### config.mk
export PLATFORM = ihp-sg13g2
export DESIGN_NAME = gate_counter
export DESIGN_NICKNAME = d
export VERILOG_FILES = /design/src/rtl/gate_counter.sv
export SDC_FILE = /design/constraint.sdc
export NUM_CORES = 1
export LEC_CHECK = 0
export ABC_AREA = 1
export BUFFER_PORTS_ARGS = -buffer_cell sg13g2_buf_4
export CORE_MARGIN = 22
export CORE_UTILIZATION = 41
export CTS_BUF_LIST = sg13g2_buf_8
export CTS_CLUSTER_SIZE = 6
export DETAILED_ROUTE_END_ITERATION = 8
export GPL_TIMING_DRIVEN = 0
export MAX_ROUTING_LAYER = Metal4
export PLACE_DENSITY = 0.74
export SYNTH_ARGS = -nofsm -noshare
export SYNTH_HDL_FRONTEND = slang
export SYNTH_SLANG_ARGS = --single-unit
### constraint.sdc
create_clock -name clk -period 3.2 [get_ports clk]
set_input_delay 0.64 -clock clk [delete_from_list [all_inputs] [get_ports clk]]
set_output_delay 0.64 -clock clk [all_outputs]
set_load 0.05 [all_outputs]
### src/rtl/gate_counter.sv
// gate_counter: reference/signal dual counter for the SF_Counter chain.
// Synchronizes the asynchronous gate and measured signal into clk. Over each
// gate-high window it counts clk cycles and signal rising edges. At window close
// it latches both counts and offers them through a valid/ready handshake.
// f_sig = f_clk * sig_count / ref_count.
//
// state | meaning
// IDLE  | after reset; wait for the synced gate to be low (no partial window)
// ARMED | waiting for a gate rise to open a window
// COUNT | window open; counting clk cycles and signal rises
// HOLD  | result latched and offered on result_valid
module gate_counter #(
    parameter int CNT_W       = 32,
    parameter int SYNC_STAGES = 2    // 2 or 3
) (
    input  logic             clk,
    input  logic             reset,
    input  logic             sample_gate,
    input  logic             sampled_signal,
    input  logic             result_ready,
    output logic             result_valid,
    output logic [CNT_W-1:0] ref_count,
    output logic [CNT_W-1:0] sig_count,
    output logic             overflow,
    output logic             overrun,
    output logic             busy
);

    typedef enum logic [1:0] {
        S_IDLE  = 2'd0,
        S_ARMED = 2'd1,
        S_COUNT = 2'd2,
        S_HOLD  = 2'd3
    } state_t;

    localparam logic [CNT_W-1:0] CNT_MAX  = '1;
    localparam logic [CNT_W-1:0] CNT_ONE  = {{(CNT_W-1){1'b0}}, 1'b1};
    // Cycles needed after reset before the synchronizer output reflects the
    // real gate level rather than its reset value.
    localparam logic [1:0]       SETTLE_N = 2'(SYNC_STAGES);

    // ---------------------------------------------------------------------
    // Synchronizers and edge detection
    // ---------------------------------------------------------------------
    logic [SYNC_STAGES-1:0] gate_sync_q, gate_sync_d;
    logic [SYNC_STAGES-1:0] sig_sync_q, sig_sync_d;
    logic                   gate_prev_q, gate_prev_d;
    logic                   sig_prev_q, sig_prev_d;
    logic                   g_lvl, s_lvl;
    logic                   g_rise, g_fall, s_rise;

    assign g_lvl  = gate_sync_q[SYNC_STAGES-1];
    assign s_lvl  = sig_sync_q[SYNC_STAGES-1];
    assign g_rise = g_lvl & ~gate_prev_q;
    assign g_fall = ~g_lvl & gate_prev_q;
    assign s_rise = s_lvl & ~sig_prev_q;

    // Next values of the synchronizer shift chains and edge-detect flops.
    always_comb begin
        gate_sync_d = {gate_sync_q[SYNC_STAGES-2:0], sample_gate};
        sig_sync_d  = {sig_sync_q[SYNC_STAGES-2:0], sampled_signal};
        gate_prev_d = g_lvl;
        sig_prev_d  = s_lvl;
    end

    // Synchronizer and edge-detect registers.
    always_ff @(posedge clk or posedge reset) begin
        if (reset) begin
            gate_sync_q <= '0;
            sig_sync_q  <= '0;
            gate_prev_q <= 1'b0;
            sig_prev_q  <= 1'b0;
        end else begin
            gate_sync_q <= gate_sync_d;
            sig_sync_q  <= sig_sync_d;
            gate_prev_q <= gate_prev_d;
            sig_prev_q  <= sig_prev_d;
        end
    end

    // ---------------------------------------------------------------------
    // Control FSM, counters and result registers
    // ---------------------------------------------------------------------
    state_t           state_q, state_d;
    logic [1:0]       settle_q, settle_d;
    logic [CNT_W-1:0] ref_cnt_q, ref_cnt_d;
    logic [CNT_W-1:0] sig_cnt_q, sig_cnt_d;
    logic             ovf_q, ovf_d;
    logic             pend_q, pend_d;
    logic [CNT_W-1:0] ref_count_q, ref_count_d;
    logic [CNT_W-1:0] sig_count_q, sig_count_d;
    logic             overflow_q, overflow_d;
    logic             overrun_q, overrun_d;
    logic             valid_q, valid_d;
    logic             busy_q, busy_d;

    logic [CNT_W-1:0] ref_next, sig_next;
    logic             ovf_next;

    // Saturating increments; checked before adding so the counters never wrap.
    always_comb begin
        ref_next = (ref_cnt_q == CNT_MAX) ? ref_cnt_q : ref_cnt_q + CNT_ONE;
        sig_next = sig_cnt_q;
        if (s_rise && (sig_cnt_q != CNT_MAX)) begin
            sig_next = sig_cnt_q + CNT_ONE;
        end
        ovf_next = ovf_q | (ref_next == CNT_MAX) | (s_rise && (sig_next == CNT_MAX));
    end

    // Next-state and next-output logic for the measurement FSM.
    always_comb begin
        state_d     = state_q;
        settle_d    = settle_q;
        ref_cnt_d   = ref_cnt_q;
        sig_cnt_d   = sig_cnt_q;
        ovf_d       = ovf_q;
        pend_d      = pend_q;
        ref_count_d = ref_count_q;
        sig_count_d = sig_count_q;
        overflow_d  = overflow_q;
        overrun_d   = overrun_q;
        valid_d     = valid_q;
        busy_d      = busy_q;

        case (state_q)
            S_IDLE: begin
                if (settle_q != SETTLE_N) begin
                    settle_d = settle_q + 2'd1;
                end else if (!g_lvl) begin
                    state_d = S_ARMED;
                end
            end
            S_ARMED: begin
                // The signal edge coincident with the opening gate edge is
                // not counted: counting starts on the next cycle.
                if (g_rise) begin
                    ref_cnt_d = '0;
                    sig_cnt_d = '0;
                    ovf_d     = 1'b0;
                    busy_d    = 1'b1;
                    state_d   = S_COUNT;
                end
            end
            S_COUNT: begin
                ref_cnt_d = ref_next;
                sig_cnt_d = sig_next;
                ovf_d     = ovf_next;
                if (g_fall) begin
                    ref_count_d = ref_next;
                    sig_count_d = sig_next;
                    overflow_d  = ovf_next;
                    overrun_d   = pend_q;
                    pend_d      = 1'b0;
                    valid_d     = 1'b1;
                    busy_d      = 1'b0;
                    state_d     = S_HOLD;
                end
            end
            S_HOLD: begin
                if (g_rise) begin
                    pend_d = 1'b1;
                end
                if (valid_q && result_ready) begin
                    valid_d = 1'b0;
                    state_d = S_ARMED;
                end
            end
            default: begin
                state_d = S_IDLE;
                valid_d = 1'b0;
                busy_d  = 1'b0;
            end
        endcase
    end

    // FSM state, counters and registered outputs.
    always_ff @(posedge clk or posedge reset) begin
        if (reset) begin
            state_q     <= S_IDLE;
            settle_q    <= 2'd0;
            ref_cnt_q   <= '0;
            sig_cnt_q   <= '0;
            ovf_q       <= 1'b0;
            pend_q      <= 1'b0;
            ref_count_q <= '0;
            sig_count_q <= '0;
            overflow_q  <= 1'b0;
            overrun_q   <= 1'b0;
            valid_q     <= 1'b0;
            busy_q      <= 1'b0;
        end else begin
            state_q     <= state_d;
            settle_q    <= settle_d;
            ref_cnt_q   <= ref_cnt_d;
            sig_cnt_q   <= sig_cnt_d;
            ovf_q       <= ovf_d;
            pend_q      <= pend_d;
            ref_count_q <= ref_count_d;
            sig_count_q <= sig_count_d;
            overflow_q  <= overflow_d;
            overrun_q   <= overrun_d;
            valid_q     <= valid_d;
            busy_q      <= busy_d;
        end
    end

    assign result_valid = valid_q;
    assign ref_count    = ref_count_q;
    assign sig_count    = sig_count_q;
    assign overflow     = overflow_q;
    assign overrun      = overrun_q;
    assign busy         = busy_q;

endmodule

### ihp-sg13g2_excerpts/config.mk
# From ihp-sg13g2/config.mk (excerpt)
# A value set with ?= is a default, which the design's own settings replace.
export DONT_USE_CELLS += \
sg13g2_lgcp_1 \
sg13g2_sighold \
sg13g2_slgcp_1 \
sg13g2_dfrbp_2
export MIN_ROUTING_LAYER    ?= Metal2
export MAX_ROUTING_LAYER    ?= Metal5
### ihp-sg13g2_excerpts/tech.lef
# From ihp-sg13g2/lef/sg13g2_tech.lef (excerpt)
LAYER Metal1
  TYPE ROUTING ;
  DIRECTION HORIZONTAL ;
  PITCH 0.42 ;
  WIDTH 0.16 ;
END Metal1
LAYER Metal2
  TYPE ROUTING ;
  DIRECTION VERTICAL ;
  PITCH 0.48 ;
  WIDTH 0.20 ;
END Metal2
LAYER Metal3
  TYPE ROUTING ;
  DIRECTION HORIZONTAL ;
  PITCH 0.42 ;
  WIDTH 0.20 ;
END Metal3
LAYER Metal4
  TYPE ROUTING ;
  DIRECTION VERTICAL ;
  PITCH 0.48 ;
  WIDTH 0.20 ;
END Metal4
LAYER Metal5
  TYPE ROUTING ;
  DIRECTION HORIZONTAL ;
  PITCH 0.42 ;
  WIDTH 0.20 ;
END Metal5
# From ihp-sg13g2/lef/sg13g2_stdcell.lef (excerpt)
SITE CoreSite
  CLASS CORE ;
  SIZE 0.48 BY 3.78 ;
END CoreSite
### ihp-sg13g2_excerpts/setRC.tcl
# From ihp-sg13g2/setRC.tcl (excerpt)
# Resistance in kohm and capacitance in pF, per um of wire. Final timing uses extracted values instead.
set_layer_rc -layer Metal2 -resistance 2.53519E-03 -capacitance 1.69121E-04
set_layer_rc -layer Metal3 -resistance 1.54329E-03 -capacitance 1.82832E-04
set_layer_rc -layer Metal4 -resistance 6.31424E-04 -capacitance 1.66454E-04
set_layer_rc -layer Metal5 -resistance 6.84051E-04 -capacitance 8.57431E-05
set_wire_rc -signal -resistance 2.07259E-03 -capacitance 1.73072E-04
set_wire_rc -clock -resistance 2.48603E-03 -capacitance 1.44812E-04
### ihp-sg13g2_excerpts/cells.lib
/* Parts of the Liberty data used for synthesis and timing (excerpt, values as in the source).
   Cells: for some kinds of gate, the type with the most total area after synthesis. Some cells of
   the worst setup path after layout are included. Some of that path's arcs have their delay table,
   in full. Of an arc's conditions, only those that set its delay on the path are kept. The other
   tables are samples, cut to their first index points. Everything else is left out. */
/* ihp-sg13g2/lib/sg13g2_stdcell_typ_1p20V_25C.lib */
library (sg13g2_stdcell_typ_1p20V_25C) {
  delay_model : table_lookup;
  capacitive_load_unit (1,pf);
  leakage_power_unit : "1pW";
  time_unit : "1ns";
  voltage_unit : "1V";
  input_threshold_pct_fall : 50;
  input_threshold_pct_rise : 50;
  nom_temperature : 25;
  nom_voltage : 1.2;
  output_threshold_pct_fall : 50;
  output_threshold_pct_rise : 50;
  slew_lower_threshold_pct_fall : 20;
  slew_lower_threshold_pct_rise : 20;
  slew_upper_threshold_pct_fall : 80;
  slew_upper_threshold_pct_rise : 80;
  operating_conditions (sg13g2_stdcell_typ_1p20V_25C) {
    process : 1;
    temperature : 25;
    voltage : 1.2;
  }
  lu_table_template (TIMING_DELAY_7x7ds1) {
    variable_1 : input_net_transition;
    variable_2 : total_output_net_capacitance;
  }
  power_lut_template (passive_POWER_7x1ds1) {
    variable_1 : input_transition_time;
  }
  cell (sg13g2_a21oi_2) {
    area : 14.5152;
    pin (Y) {
      direction : "output";
      function : "!((A1*A2)+B1)";
      max_capacitance : 0.6;
      timing () {
        related_pin : "B1";
        timing_sense : negative_unate;
        timing_type : combinational;
        when : "(A1 * !A2)";
        cell_fall (TIMING_DELAY_7x7ds1) {
          index_1 ("0.0186, 0.0966, 0.174, 0.3294, 0.6408, 1.263, 2.5074");
          index_2 ("0.001, 0.0468, 0.078, 0.1296, 0.216, 0.36, 0.6");
          values ( \
            "0.0200406, 0.0739098, 0.108519, 0.165749, 0.261548, 0.421173, 0.687107", \
            "0.0394624, 0.119988, 0.157618, 0.216028, 0.3119, 0.471491, 0.737727", \
            "0.0497939, 0.154382, 0.198627, 0.262377, 0.360806, 0.520725, 0.786384", \
            "0.0622819, 0.205823, 0.262563, 0.340039, 0.450943, 0.616969, 0.883554", \
            "0.0789811, 0.281389, 0.358929, 0.461097, 0.599113, 0.792207, 1.0768", \
            "0.099006, 0.385669, 0.496649, 0.637281, 0.824483, 1.07112, 1.41148", \
            "0.121856, 0.518817, 0.680443, 0.886036, 1.14591, 1.48727, 1.9311" \
          );
        }
      }
    }
    pin (A1) {
      direction : "input";
      capacitance : 0.00581304;
      rise_capacitance : 0.00575811;
      fall_capacitance : 0.00586796;
    }
    pin (A2) {
      direction : "input";
      capacitance : 0.00608028;
      rise_capacitance : 0.00617136;
      fall_capacitance : 0.0059892;
    }
    pin (B1) {
      direction : "input";
      capacitance : 0.00564011;
      rise_capacitance : 0.00578165;
      fall_capacitance : 0.00549856;
    }
  }
  cell (sg13g2_buf_1) {
    area : 7.2576;
    pin (X) {
      direction : "output";
      function : "A";
      max_capacitance : 0.3;
      timing () {
        related_pin : "A";
        timing_sense : positive_unate;
        timing_type : combinational;
        cell_rise (TIMING_DELAY_7x7ds1) {
          index_1 ("0.0186, 0.0966, 0.174, 0.3294, 0.6408, 1.263, 2.5074");
          index_2 ("0.001, 0.0234, 0.039, 0.0648, 0.108, 0.18, 0.3");
          values ( \
            "0.0497009, 0.115315, 0.158891, 0.230819, 0.350969, 0.551218, 0.884669", \
            "0.0829743, 0.149228, 0.192875, 0.26469, 0.385024, 0.585176, 0.91895", \
            "0.103788, 0.170779, 0.214343, 0.286279, 0.406452, 0.606907, 0.940268", \
            "0.132908, 0.202704, 0.246186, 0.317797, 0.437829, 0.63809, 0.971759", \
            "0.172056, 0.249008, 0.292117, 0.363637, 0.483223, 0.683356, 1.01661", \
            "0.224761, 0.315172, 0.358203, 0.429152, 0.5489, 0.747993, 1.08054", \
            "0.295565, 0.406667, 0.45348, 0.525325, 0.64542, 0.845755, 1.1786" \
          );
        }
      }
    }
    pin (A) {
      direction : "input";
      capacitance : 0.00226339;
      rise_capacitance : 0.00229273;
      fall_capacitance : 0.00223405;
    }
  }
  cell (sg13g2_dfrbpq_1) {
    area : 48.9888;
    cell_leakage_power : 510.516;
    pin (Q) {
      direction : "output";
      function : "IQ";
      max_capacitance : 0.3;
    }
    pin (CLK) {
      direction : "input";
      capacitance : 0.00276968;
      rise_capacitance : 0.00296935;
      fall_capacitance : 0.00253673;
      internal_power () {
        rise_power (passive_POWER_7x1ds1) {
          index_1 ("0.0186, 0.0966");
          values ( \
            "0.0110468, 0.0106605" \
          );
        }
      }
    }
    pin (D) {
      direction : "input";
      capacitance : 0.00141962;
      rise_capacitance : 0.00140953;
      fall_capacitance : 0.00142972;
    }
    pin (RESET_B) {
      direction : "input";
      capacitance : 0.00508666;
      rise_capacitance : 0.00509659;
      fall_capacitance : 0.00507838;
    }
    ff (IQ,IQN) {
      clear : "RESET_B'";
      clocked_on : "CLK";
      next_state : "D";
    }
  }
  cell (sg13g2_mux2_1) {
    area : 18.144;
    cell_leakage_power : 246.339;
    pin (X) {
      direction : "output";
      function : "(!S*A0)+(S*A1)";
      max_capacitance : 0.3;
    }
    pin (A0) {
      direction : "input";
      capacitance : 0.00278055;
      rise_capacitance : 0.00282301;
      fall_capacitance : 0.00273808;
    }
    pin (A1) {
      direction : "input";
      capacitance : 0.00288461;
      rise_capacitance : 0.0029269;
      fall_capacitance : 0.00284232;
    }
    pin (S) {
      direction : "input";
      capacitance : 0.00505031;
      rise_capacitance : 0.00509659;
      fall_capacitance : 0.00500403;
    }
  }
  cell (sg13g2_nand2_1) {
    area : 7.2576;
    cell_leakage_power : 81.2456;
    pin (Y) {
      direction : "output";
      function : "!(A*B)";
      max_capacitance : 0.3;
    }
    pin (A) {
      direction : "input";
      capacitance : 0.00288593;
      rise_capacitance : 0.00292764;
      fall_capacitance : 0.00284422;
    }
    pin (B) {
      direction : "input";
      capacitance : 0.00297812;
      rise_capacitance : 0.00309603;
      fall_capacitance : 0.0028602;
    }
  }
  cell (sg13g2_nand2_2) {
    area : 10.8864;
    pin (Y) {
      direction : "output";
      function : "!(A*B)";
      max_capacitance : 0.6;
      timing () {
        related_pin : "B";
        timing_sense : negative_unate;
        timing_type : combinational;
        cell_fall (TIMING_DELAY_7x7ds1) {
          index_1 ("0.0186, 0.0966, 0.174, 0.3294, 0.6408, 1.263, 2.5074");
          index_2 ("0.001, 0.0468, 0.078, 0.1296, 0.216, 0.36, 0.6");
          values ( \
            "0.0335398, 0.133185, 0.199677, 0.309473, 0.493418, 0.799786, 1.31017", \
            "0.0573555, 0.170153, 0.237361, 0.347459, 0.53152, 0.838136, 1.34871", \
            "0.0707263, 0.201703, 0.271956, 0.383336, 0.567648, 0.874229, 1.38559", \
            "0.0874377, 0.253501, 0.332187, 0.450887, 0.638709, 0.946017, 1.45676", \
            "0.109149, 0.33448, 0.431088, 0.567201, 0.771483, 1.08904, 1.60204", \
            "0.141235, 0.454795, 0.580609, 0.752435, 0.993675, 1.34648, 1.8855", \
            "0.190172, 0.620193, 0.797667, 1.02807, 1.33693, 1.76615, 2.37824" \
          );
        }
      }
    }
    pin (A) {
      direction : "input";
      capacitance : 0.00559162;
      rise_capacitance : 0.00568422;
      fall_capacitance : 0.00549903;
    }
    pin (B) {
      direction : "input";
      capacitance : 0.00571313;
      rise_capacitance : 0.00595231;
      fall_capacitance : 0.00547395;
    }
  }
  cell (sg13g2_o21ai_1) {
    area : 9.072;
    cell_leakage_power : 126.64;
    pin (Y) {
      direction : "output";
      function : "!((A1+A2)*B1)";
      max_capacitance : 0.3;
    }
    pin (A1) {
      direction : "input";
      capacitance : 0.00337155;
      rise_capacitance : 0.00346418;
      fall_capacitance : 0.00327892;
    }
    pin (A2) {
      direction : "input";
      capacitance : 0.0033406;
      rise_capacitance : 0.00352754;
      fall_capacitance : 0.00315366;
    }
    pin (B1) {
      direction : "input";
      capacitance : 0.00320963;
      rise_capacitance : 0.00329962;
      fall_capacitance : 0.00311964;
    }
  }
  cell (sg13g2_xnor2_1) {
    area : 14.5152;
    cell_leakage_power : 194.767;
    pin (Y) {
      direction : "output";
      function : "!(A^B)";
      max_capacitance : 0.3;
    }
    pin (A) {
      direction : "input";
      capacitance : 0.00562179;
      rise_capacitance : 0.00565498;
      fall_capacitance : 0.0055886;
    }
    pin (B) {
      direction : "input";
      capacitance : 0.00508831;
      rise_capacitance : 0.00510961;
      fall_capacitance : 0.00506701;
    }
  }
}
Cells and area after synthesis, for the excerpt's cell types:

Cells by type
* dfrbpq_1: number 144, total area 7054.4 um2
* nand2_1: number 150, total area 1088.6 um2
* o21ai_1: number 95, total area 861.8 um2
* mux2_1: number 39, total area 707.6 um2
* xnor2_1: number 36, total area 522.5 um2
* buf_1: number 24, total area 174.2 um2
* nand2_2: number 11, total area 119.8 um2
* a21oi_2: number 6, total area 87.1 um2
* types not in the excerpt (17): number 249, total area 2077.5 um2
* total: number 754, total area 12693.5 um2

Slew, load and delay along the final worst setup path:

Extracted parasitics: loads include the wires, and delays are computed at the effective capacitance, not at the whole load.

* path kind: reg2reg
* clock arrival at the launching flip-flop: 0.2988 ns

Arc by arc
* dfrbpq_1: timing arc CLK -> Q, edge in and out rise -> rise, wire delay to the input 0.0000 ns, input transition 0.0240 ns, fanout 4, output load 0.0215 pF, cell delay 0.2184 ns
* nand2_2: timing arc B -> Y, edge in and out rise -> fall, wire delay to the input 0.0003 ns, input transition 0.0943 ns, fanout 3, output load 0.0177 pF, cell delay 0.0976 ns
* nor3_2: timing arc C -> Y, edge in and out fall -> rise, wire delay to the input 0.0002 ns, input transition 0.0736 ns, fanout 2, output load 0.0112 pF, cell delay 0.1099 ns
* nand4_1: timing arc B -> Y, edge in and out rise -> fall, wire delay to the input 0.0001 ns, input transition 0.1090 ns, fanout 2, output load 0.0121 pF, cell delay 0.1922 ns
* nor3_2: timing arc C -> Y, edge in and out fall -> rise, wire delay to the input 0.0002 ns, input transition 0.1671 ns, fanout 2, output load 0.0107 pF, cell delay 0.1308 ns
* nand4_1: timing arc B -> Y, edge in and out rise -> fall, wire delay to the input 0.0001 ns, input transition 0.1188 ns, fanout 1, output load 0.0033 pF, cell delay 0.1215 ns
* buf_2: timing arc A -> X, edge in and out fall -> fall, wire delay to the input 0.0000 ns, input transition 0.0852 ns, fanout 3, output load 0.0186 pF, cell delay 0.1159 ns
* nor3_2: timing arc C -> Y, edge in and out fall -> rise, wire delay to the input 0.0003 ns, input transition 0.0417 ns, fanout 3, output load 0.0119 pF, cell delay 0.1028 ns
* nand4_1: timing arc A -> Y, edge in and out rise -> fall, wire delay to the input 0.0001 ns, input transition 0.1095 ns, fanout 2, output load 0.0129 pF, cell delay 0.1862 ns
* nor3_2: timing arc C -> Y, edge in and out fall -> rise, wire delay to the input 0.0001 ns, input transition 0.1768 ns, fanout 4, output load 0.0218 pF, cell delay 0.1887 ns
* nand4_1: timing arc C -> Y, edge in and out rise -> fall, wire delay to the input 0.0003 ns, input transition 0.1814 ns, fanout 2, output load 0.0113 pF, cell delay 0.2116 ns
* nor3_2: timing arc A -> Y, edge in and out fall -> rise, wire delay to the input 0.0001 ns, input transition 0.1624 ns, fanout 5, output load 0.0277 pF, cell delay 0.2314 ns
* buf_8: timing arc A -> X, edge in and out rise -> rise, wire delay to the input 0.0007 ns, input transition 0.2059 ns, fanout 3, output load 0.0200 pF, cell delay 0.1334 ns
* buf_1: timing arc A -> X, edge in and out rise -> rise, wire delay to the input 0.0001 ns, input transition 0.0321 ns, fanout 8, output load 0.0574 pF, cell delay 0.2158 ns
* a21oi_2: timing arc B1 -> Y, edge in and out rise -> fall, wire delay to the input 0.0005 ns, input transition 0.2380 ns, fanout 1, output load 0.0069 pF, cell delay 0.0704 ns
* nor2_2: timing arc A -> Y, edge in and out fall -> rise, wire delay to the input 0.0001 ns, input transition 0.0678 ns, fanout 1, output load 0.0055 pF, cell delay 0.0684 ns
* nand2_1: timing arc A -> Y, edge in and out rise -> fall, wire delay to the input 0.0001 ns, input transition 0.0484 ns, fanout 1, output load 0.0117 pF, cell delay 0.0872 ns
* nor2_2: timing arc B -> Y, edge in and out fall -> rise, wire delay to the input 0.0003 ns, input transition 0.0800 ns, fanout 1, output load 0.0052 pF, cell delay 0.0620 ns
* nand3_1: timing arc B -> Y, edge in and out rise -> fall, wire delay to the input 0.0001 ns, input transition 0.0496 ns, fanout 1, output load 0.0104 pF, cell delay 0.1218 ns
* nand2_2: timing arc A -> Y, edge in and out fall -> rise, wire delay to the input 0.0002 ns, input transition 0.1075 ns, fanout 2, output load 0.0163 pF, cell delay 0.0715 ns
* nand2_2: timing arc A -> Y, edge in and out rise -> fall, wire delay to the input 0.0001 ns, input transition 0.0566 ns, fanout 1, output load 0.0148 pF, cell delay 0.0712 ns
* nand2_2: timing arc A -> Y, edge in and out fall -> rise, wire delay to the input 0.0003 ns, input transition 0.0596 ns, fanout 1, output load 0.0028 pF, cell delay 0.0333 ns

* arrival: 3.1451 ns
* data required time: 3.3874 ns
* path slack: 0.2423 ns

==> report_table.html <==
<table>
<tr><th>Metric</th><th>Value</th></tr>
<tr><th colspan="2">Clocking</th></tr>
<tr><td>Number of buffers inserted for hold repair after clock tree synthesis</td><td>0</td></tr>
<tr><td>Number of H-tree levels</td><td>5</td></tr>
<tr><td>TritonCTS clock tree</td><td>built</td></tr>
<tr><td>Buffer cell driving the clock tree root</td><td>sg13g2_buf_8</td></tr>
<tr><td>Sink Count</td><td>144</td></tr>
<tr><td>Number of buffers on the longest clock path</td><td>3</td></tr>
<tr><td>Number of clock buffers inserted by TritonCTS</td><td>49</td></tr>
<tr><td>Clock slew seen by the registers of the worst setup and hold paths</td><td>30 ps</td></tr>
<tr><td>Insertion delay to the later sink of the worst-skew pair</td><td>300 ps</td></tr>
<tr><td>Cells resized by post-CTS repair</td><td>0</td></tr>
<tr><th colspan="2">Detailed routing</th></tr>
<tr><td>Vias per Instance</td><td>6.05</td></tr>
<tr><td>Metal3 wirelength from detailed routing</td><td>11,000 um</td></tr>
<tr><td>Via count</td><td>5,758</td></tr>
<tr><td>Routed length on Metal4</td><td>635 um</td></tr>
<tr><td>Routed length per placed instance</td><td>27.4 um</td></tr>
<tr><td>DRC marker count from the first detailed-route iteration</td><td>302</td></tr>
<tr><td>Remaining DRCs</td><td>0</td></tr>
<tr><td>Detailed-routing wirelength on Metal2</td><td>14,400 um</td></tr>
<tr><td>Final wirelength</td><td>26,100 um</td></tr>
<tr><td>Uppermost metal layer occupied by signal nets</td><td>Metal4</td></tr>
<tr><td>Count of TritonRoute iterations in the first routing pass</td><td>4</td></tr>
<tr><td>Count of nets left with antenna violations after detail routing</td><td>0</td></tr>
<tr><th colspan="2">Synthesis</th></tr>
<tr><td>Share of synthesized area occupied by flip-flops and latches</td><td>55.6%</td></tr>
<tr><td>Number of instances in the synthesized netlist</td><td>754</td></tr>
<tr><td>Yosys cell types</td><td>25</td></tr>
<tr><td>Number of synthesized register bits</td><td>144</td></tr>
<tr><td>Synthesized area per cell</td><td>16.8 um^2</td></tr>
<tr><td>Syn_nets</td><td>759</td></tr>
<tr><td>Total standard cell area after synthesis</td><td>12,700 um^2</td></tr>
<tr><td>Yosys synthesis warning count</td><td>1</td></tr>
<tr><th colspan="2">Power</th></tr>
<tr><td>Cell Int Power</td><td>5.37 mW</td></tr>
<tr><td>Net Switching</td><td>2.38 mW</td></tr>
<tr><td>Net switching fraction of the power</td><td>30.7%</td></tr>
<tr><td>Combinational cell fraction of total power</td><td>29.4%</td></tr>
<tr><td>Fraction of power consumed by sequential logic</td><td>48.3%</td></tr>
<tr><td>Total power per unit cell area</td><td>502 nW/um^2</td></tr>
<tr><td>Clock Power Share</td><td>22.3%</td></tr>
<tr><td>IR Drop Worst-Case VDD</td><td>9.50 mV</td></tr>
<tr><td>Leakage power</td><td>1040 nW</td></tr>
<tr><th colspan="2">Cells and area</th></tr>
<tr><td>Antenna diode instance count</td><td>0</td></tr>
<tr><td>Commonest cells after routing, fill and taps aside</td><td>150 x sg13g2_nand2_1, 144 x sg13g2_dfrbpq_1, 95 x sg13g2_o21ai_1</td></tr>
<tr><td>Syn-to-layout area delta</td><td>21.5%</td></tr>
<tr><td>Layout cell share with drive strength beyond 1</td><td>17.1%</td></tr>
<tr><td>Post-route cell area</td><td>15,400 um^2</td></tr>
<tr><td>Commonest non-fill, non-tap cell in the layout</td><td>sg13g2_nand2_1</td></tr>
<tr><td>Fin nets</td><td>943</td></tr>
<tr><th colspan="2">Timing</th></tr>
<tr><td>Slew HR</td><td>87.4%</td></tr>
<tr><td>Min Clock Period, post-route</td><td>2960 ps</td></tr>
<tr><td>Setup Skew</td><td>7.69 ps</td></tr>
<tr><td>Crit share post-route</td><td>92.4%</td></tr>
<tr><td>Worst-margin pin slew</td><td>315 ps</td></tr>
<tr><td>Setup repair after global routing missed its margin</td><td>no</td></tr>
<tr><td>Hold violation total from the final report</td><td>0</td></tr>
<tr><td>Number of max-fanout violations in the final report</td><td>1</td></tr>
<tr><td>Sum of negative setup slack</td><td>0 ps</td></tr>
<tr><td>Setup-violating endpoint count in the final report</td><td>0</td></tr>
<tr><td>Final count of pins violating max slew</td><td>0</td></tr>
<tr><td>Highest achievable clock rate</td><td>338 MHz</td></tr>
<tr><th colspan="2">Placement</th></tr>
<tr><td>Placed instance area</td><td>14,100 um^2</td></tr>
<tr><td>Post-detail-place hpwl</td><td>20,000 um</td></tr>
<tr><td>Global placement routability congestion</td><td>0.608</td></tr>
<tr><td>Count of buffers inserted at the top-level ports</td><td>72</td></tr>
<tr><th colspan="2">Worst setup path</th></tr>
<tr><td>Critical path arrival</td><td>3150 ps</td></tr>
<tr><td>Worst R2R Start</td><td>ref_cnt_q[1]$_DFFE_PP0P_</td></tr>
<tr><td>Worst-path fanout max</td><td>8</td></tr>
<tr><td>Flop2flop setup slack</td><td>240 ps</td></tr>
<tr><td>Worst setup SP type</td><td>register</td></tr>
<tr><td>Classification of the worst setup path</td><td>register to register</td></tr>
<tr><td>Required time at the endpoint of the critical path</td><td>3390 ps</td></tr>
<tr><td>Logic depth of the worst register-to-register path</td><td>21</td></tr>
<tr><td>Terminus of the critical flop-to-flop path</td><td>overflow$_DFFE_PP0P_</td></tr>
<tr><td>Setup crit end kind</td><td>register</td></tr>
<tr><th colspan="2">Global routing</th></tr>
<tr><td>Largest net degree at the start of global routing</td><td>17</td></tr>
<tr><td>Number of antenna violations at the first check in global routing</td><td>0</td></tr>
<tr><td>Via count of the first global-routing pass</td><td>5,951</td></tr>
<tr><td>Total global routing track utilization</td><td>10.2%</td></tr>
<tr><td>First-pass GRT wire length</td><td>40,900 um</td></tr>
<tr><td>Overflow after GRT</td><td>0</td></tr>
<tr><th colspan="2">Floorplanning</th></tr>
<tr><td>Count of pins on the block boundary</td><td>73</td></tr>
<tr><td>Initial Utilization</td><td>41.6%</td></tr>
<tr><td>Core ar.</td><td>30,500 um^2</td></tr>
<tr><td>Die width</td><td>220 um</td></tr>
<tr><td>Full die area</td><td>48,400 um^2</td></tr>
<tr><td>Number of tap instances</td><td>0</td></tr>
<tr><td>Num rows</td><td>46</td></tr>
<tr><td>Die extent in y</td><td>220 um</td></tr>
<tr><th colspan="2">Outcome</th></tr>
<tr><td>Status</td><td>finished, violations left</td></tr>
<tr><td>Violated checks</td><td>fanout limit</td></tr>
<tr><th colspan="2">Hold path</th></tr>
<tr><td>Hold Path End</td><td>sig_sync_q[1]$_DFF_PP0_</td></tr>
<tr><td>Path type of the worst min-delay path</td><td>register to register</td></tr>
<tr><td>Number of cells on the worst hold path</td><td>0</td></tr>
<tr><td>Start point of the worst min-delay path</td><td>sig_sync_q[0]$_DFF_PP0_</td></tr>
<tr><th colspan="2">Flow run</th></tr>
<tr><td>Max-Cap Viols</td><td>0</td></tr>
</table>
[per-stage QoR]
step	power (mW)	utilization, %	instances	setup WS [ps]	hold slack (ps)
after global routing	8.10	50.5	952	8.97	192
final	7.75	50.5	952	242	187
after floorplan	5.14	-	754	987	184
after global placement	5.95	45.0	826	486	184
after CTS	7.79	50.3	944	152	191
after detailed placement	6.05	46.2	879	178	184
[Yosys cell counts]
cell type / count / share of area, %
sg13g2_dfrbpq_1: 144 / 56
sg13g2_o21ai_1: 95 / 6.8
sg13g2_buf_2: 2 / 0.14
sg13g2_nand3_1: 15 / 1.1
sg13g2_and3_1: 3 / 0.30
sg13g2_nor3_1: 10 / 0.71
sg13g2_nor4_1: 5 / 0.43
sg13g2_mux2_1: 39 / 5.6
sg13g2_nor2b_1: 10 / 0.71
sg13g2_buf_8: 1 / 0.19
sg13g2_nand4_1: 14 / 1.2
sg13g2_nand2_2: 11 / 0.94
sg13g2_buf_1: 24 / 1.4
sg13g2_buf_4: 1 / 0.11
sg13g2_nand2b_1: 27 / 1.9
sg13g2_a21oi_2: 6 / 0.69
sg13g2_nor2_1: 38 / 2.2
sg13g2_a21o_1: 1 / 0.10
sg13g2_xor2_1: 2 / 0.23
sg13g2_inv_1: 79 / 3.4
sg13g2_nor2_2: 8 / 0.69
sg13g2_a21oi_1: 22 / 1.6
sg13g2_nand2_1: 150 / 8.6
sg13g2_nor3_2: 11 / 1.4
sg13g2_xnor2_1: 36 / 4.1
[cell families after synthesis]
group / Yosys count / share of synthesized area [%]
AND/OR/NAND/NOR: 302 / 20.2
flip-flops: 144 / 55.6
AO/OA/AOI/OAI: 124 / 9.15
buffers and inverters: 107 / 5.20
multiplexers: 39 / 5.57
XOR/XNOR: 38 / 4.35
[area by class of cell]
type / count / area, um^2
plain buffers: 28 / 230
clock buffers: 49 / 1160
clock inverters: 16 / 87.1
fillers: 1723 / 15100
inverters: 79 / 432
multi-input cells: 503 / 4980
flip-flops and latches: 144 / 7050
repair buffers: 133 / 1490
[worst max path at each step]
stage	endpoint	slack, ps	from
floorplan	overflow$_DFFE_PP0P_	990	ref_cnt_q[1]$_DFFE_PP0P_
global placement	ref_count[24]$_DFFE_PP0P_	490	reset
detailed placement	overflow$_DFFE_PP0P_	180	ref_cnt_q[1]$_DFFE_PP0P_
CTS	overflow$_DFFE_PP0P_	150	ref_cnt_q[1]$_DFFE_PP0P_
global route	ovf_q$_DFFE_PP0P_	9	ref_cnt_q[1]$_DFFE_PP0P_
finish	overflow$_DFFE_PP0P_	240	ref_cnt_q[1]$_DFFE_PP0P_
[registers in the layout (all words and copies together), names as in the netlist]
signal / cells
busy: 1
gate_prev_q: 1
gate_sync_q: 2
overflow: 1
overrun: 1
ovf_q: 1
pend_q: 1
ref_cnt_q: 32
ref_count: 32
result_valid: 1
settle_q: 2
sig_cnt_q: 32
sig_count: 32
sig_prev_q: 1
sig_sync_q: 2
state_q: 2
[worst max-delay path, stage by stage (launching register included)]
cell and delay, ps:
sg13g2_dfrbpq_1 220, sg13g2_nand2_2 100, sg13g2_nor3_2 110, sg13g2_nand4_1 190, sg13g2_nor3_2 130, sg13g2_nand4_1 120
sg13g2_buf_2 120, sg13g2_nor3_2 100, sg13g2_nand4_1 190, sg13g2_nor3_2 190, sg13g2_nand4_1 210, sg13g2_nor3_2 230
sg13g2_buf_8 130, sg13g2_buf_1 220, sg13g2_a21oi_2 70, sg13g2_nor2_2 70, sg13g2_nand2_1 90, sg13g2_nor2_2 60
sg13g2_nand3_1 120, sg13g2_nand2_2 70, sg13g2_nand2_2 70, sg13g2_nand2_2 30
[power groups by stage]
stage / Combinational, mW / Sequential [mW] / Clock [mW]
floorplan: 0.868 / 4.27 / 0
global placement: 2.19 / 3.75 / 0
detailed placement: 2.29 / 3.76 / 0
CTS: 2.31 / 3.75 / 1.74
global route: 2.47 / 3.81 / 1.83
finish: 2.28 / 3.74 / 1.72
[timing repair]
| item | in CTS | in global routing |
|---|---|---|
| hold endpoints to repair | 0 | 0 |
| setup buffers | 0 | 8 |
| endpoints found under the setup margin | 0 | 2 |
[per-layer routing]
metal | global-route usage [%] | up-vias
Metal5 | - | -
Metal4 | 0.0459 | 0
Metal3 | 11.3 | 105
Metal2 | 19.1 | 2697
Metal1 | - | 2956
Note: power is estimated with default switching activity, not from simulation.
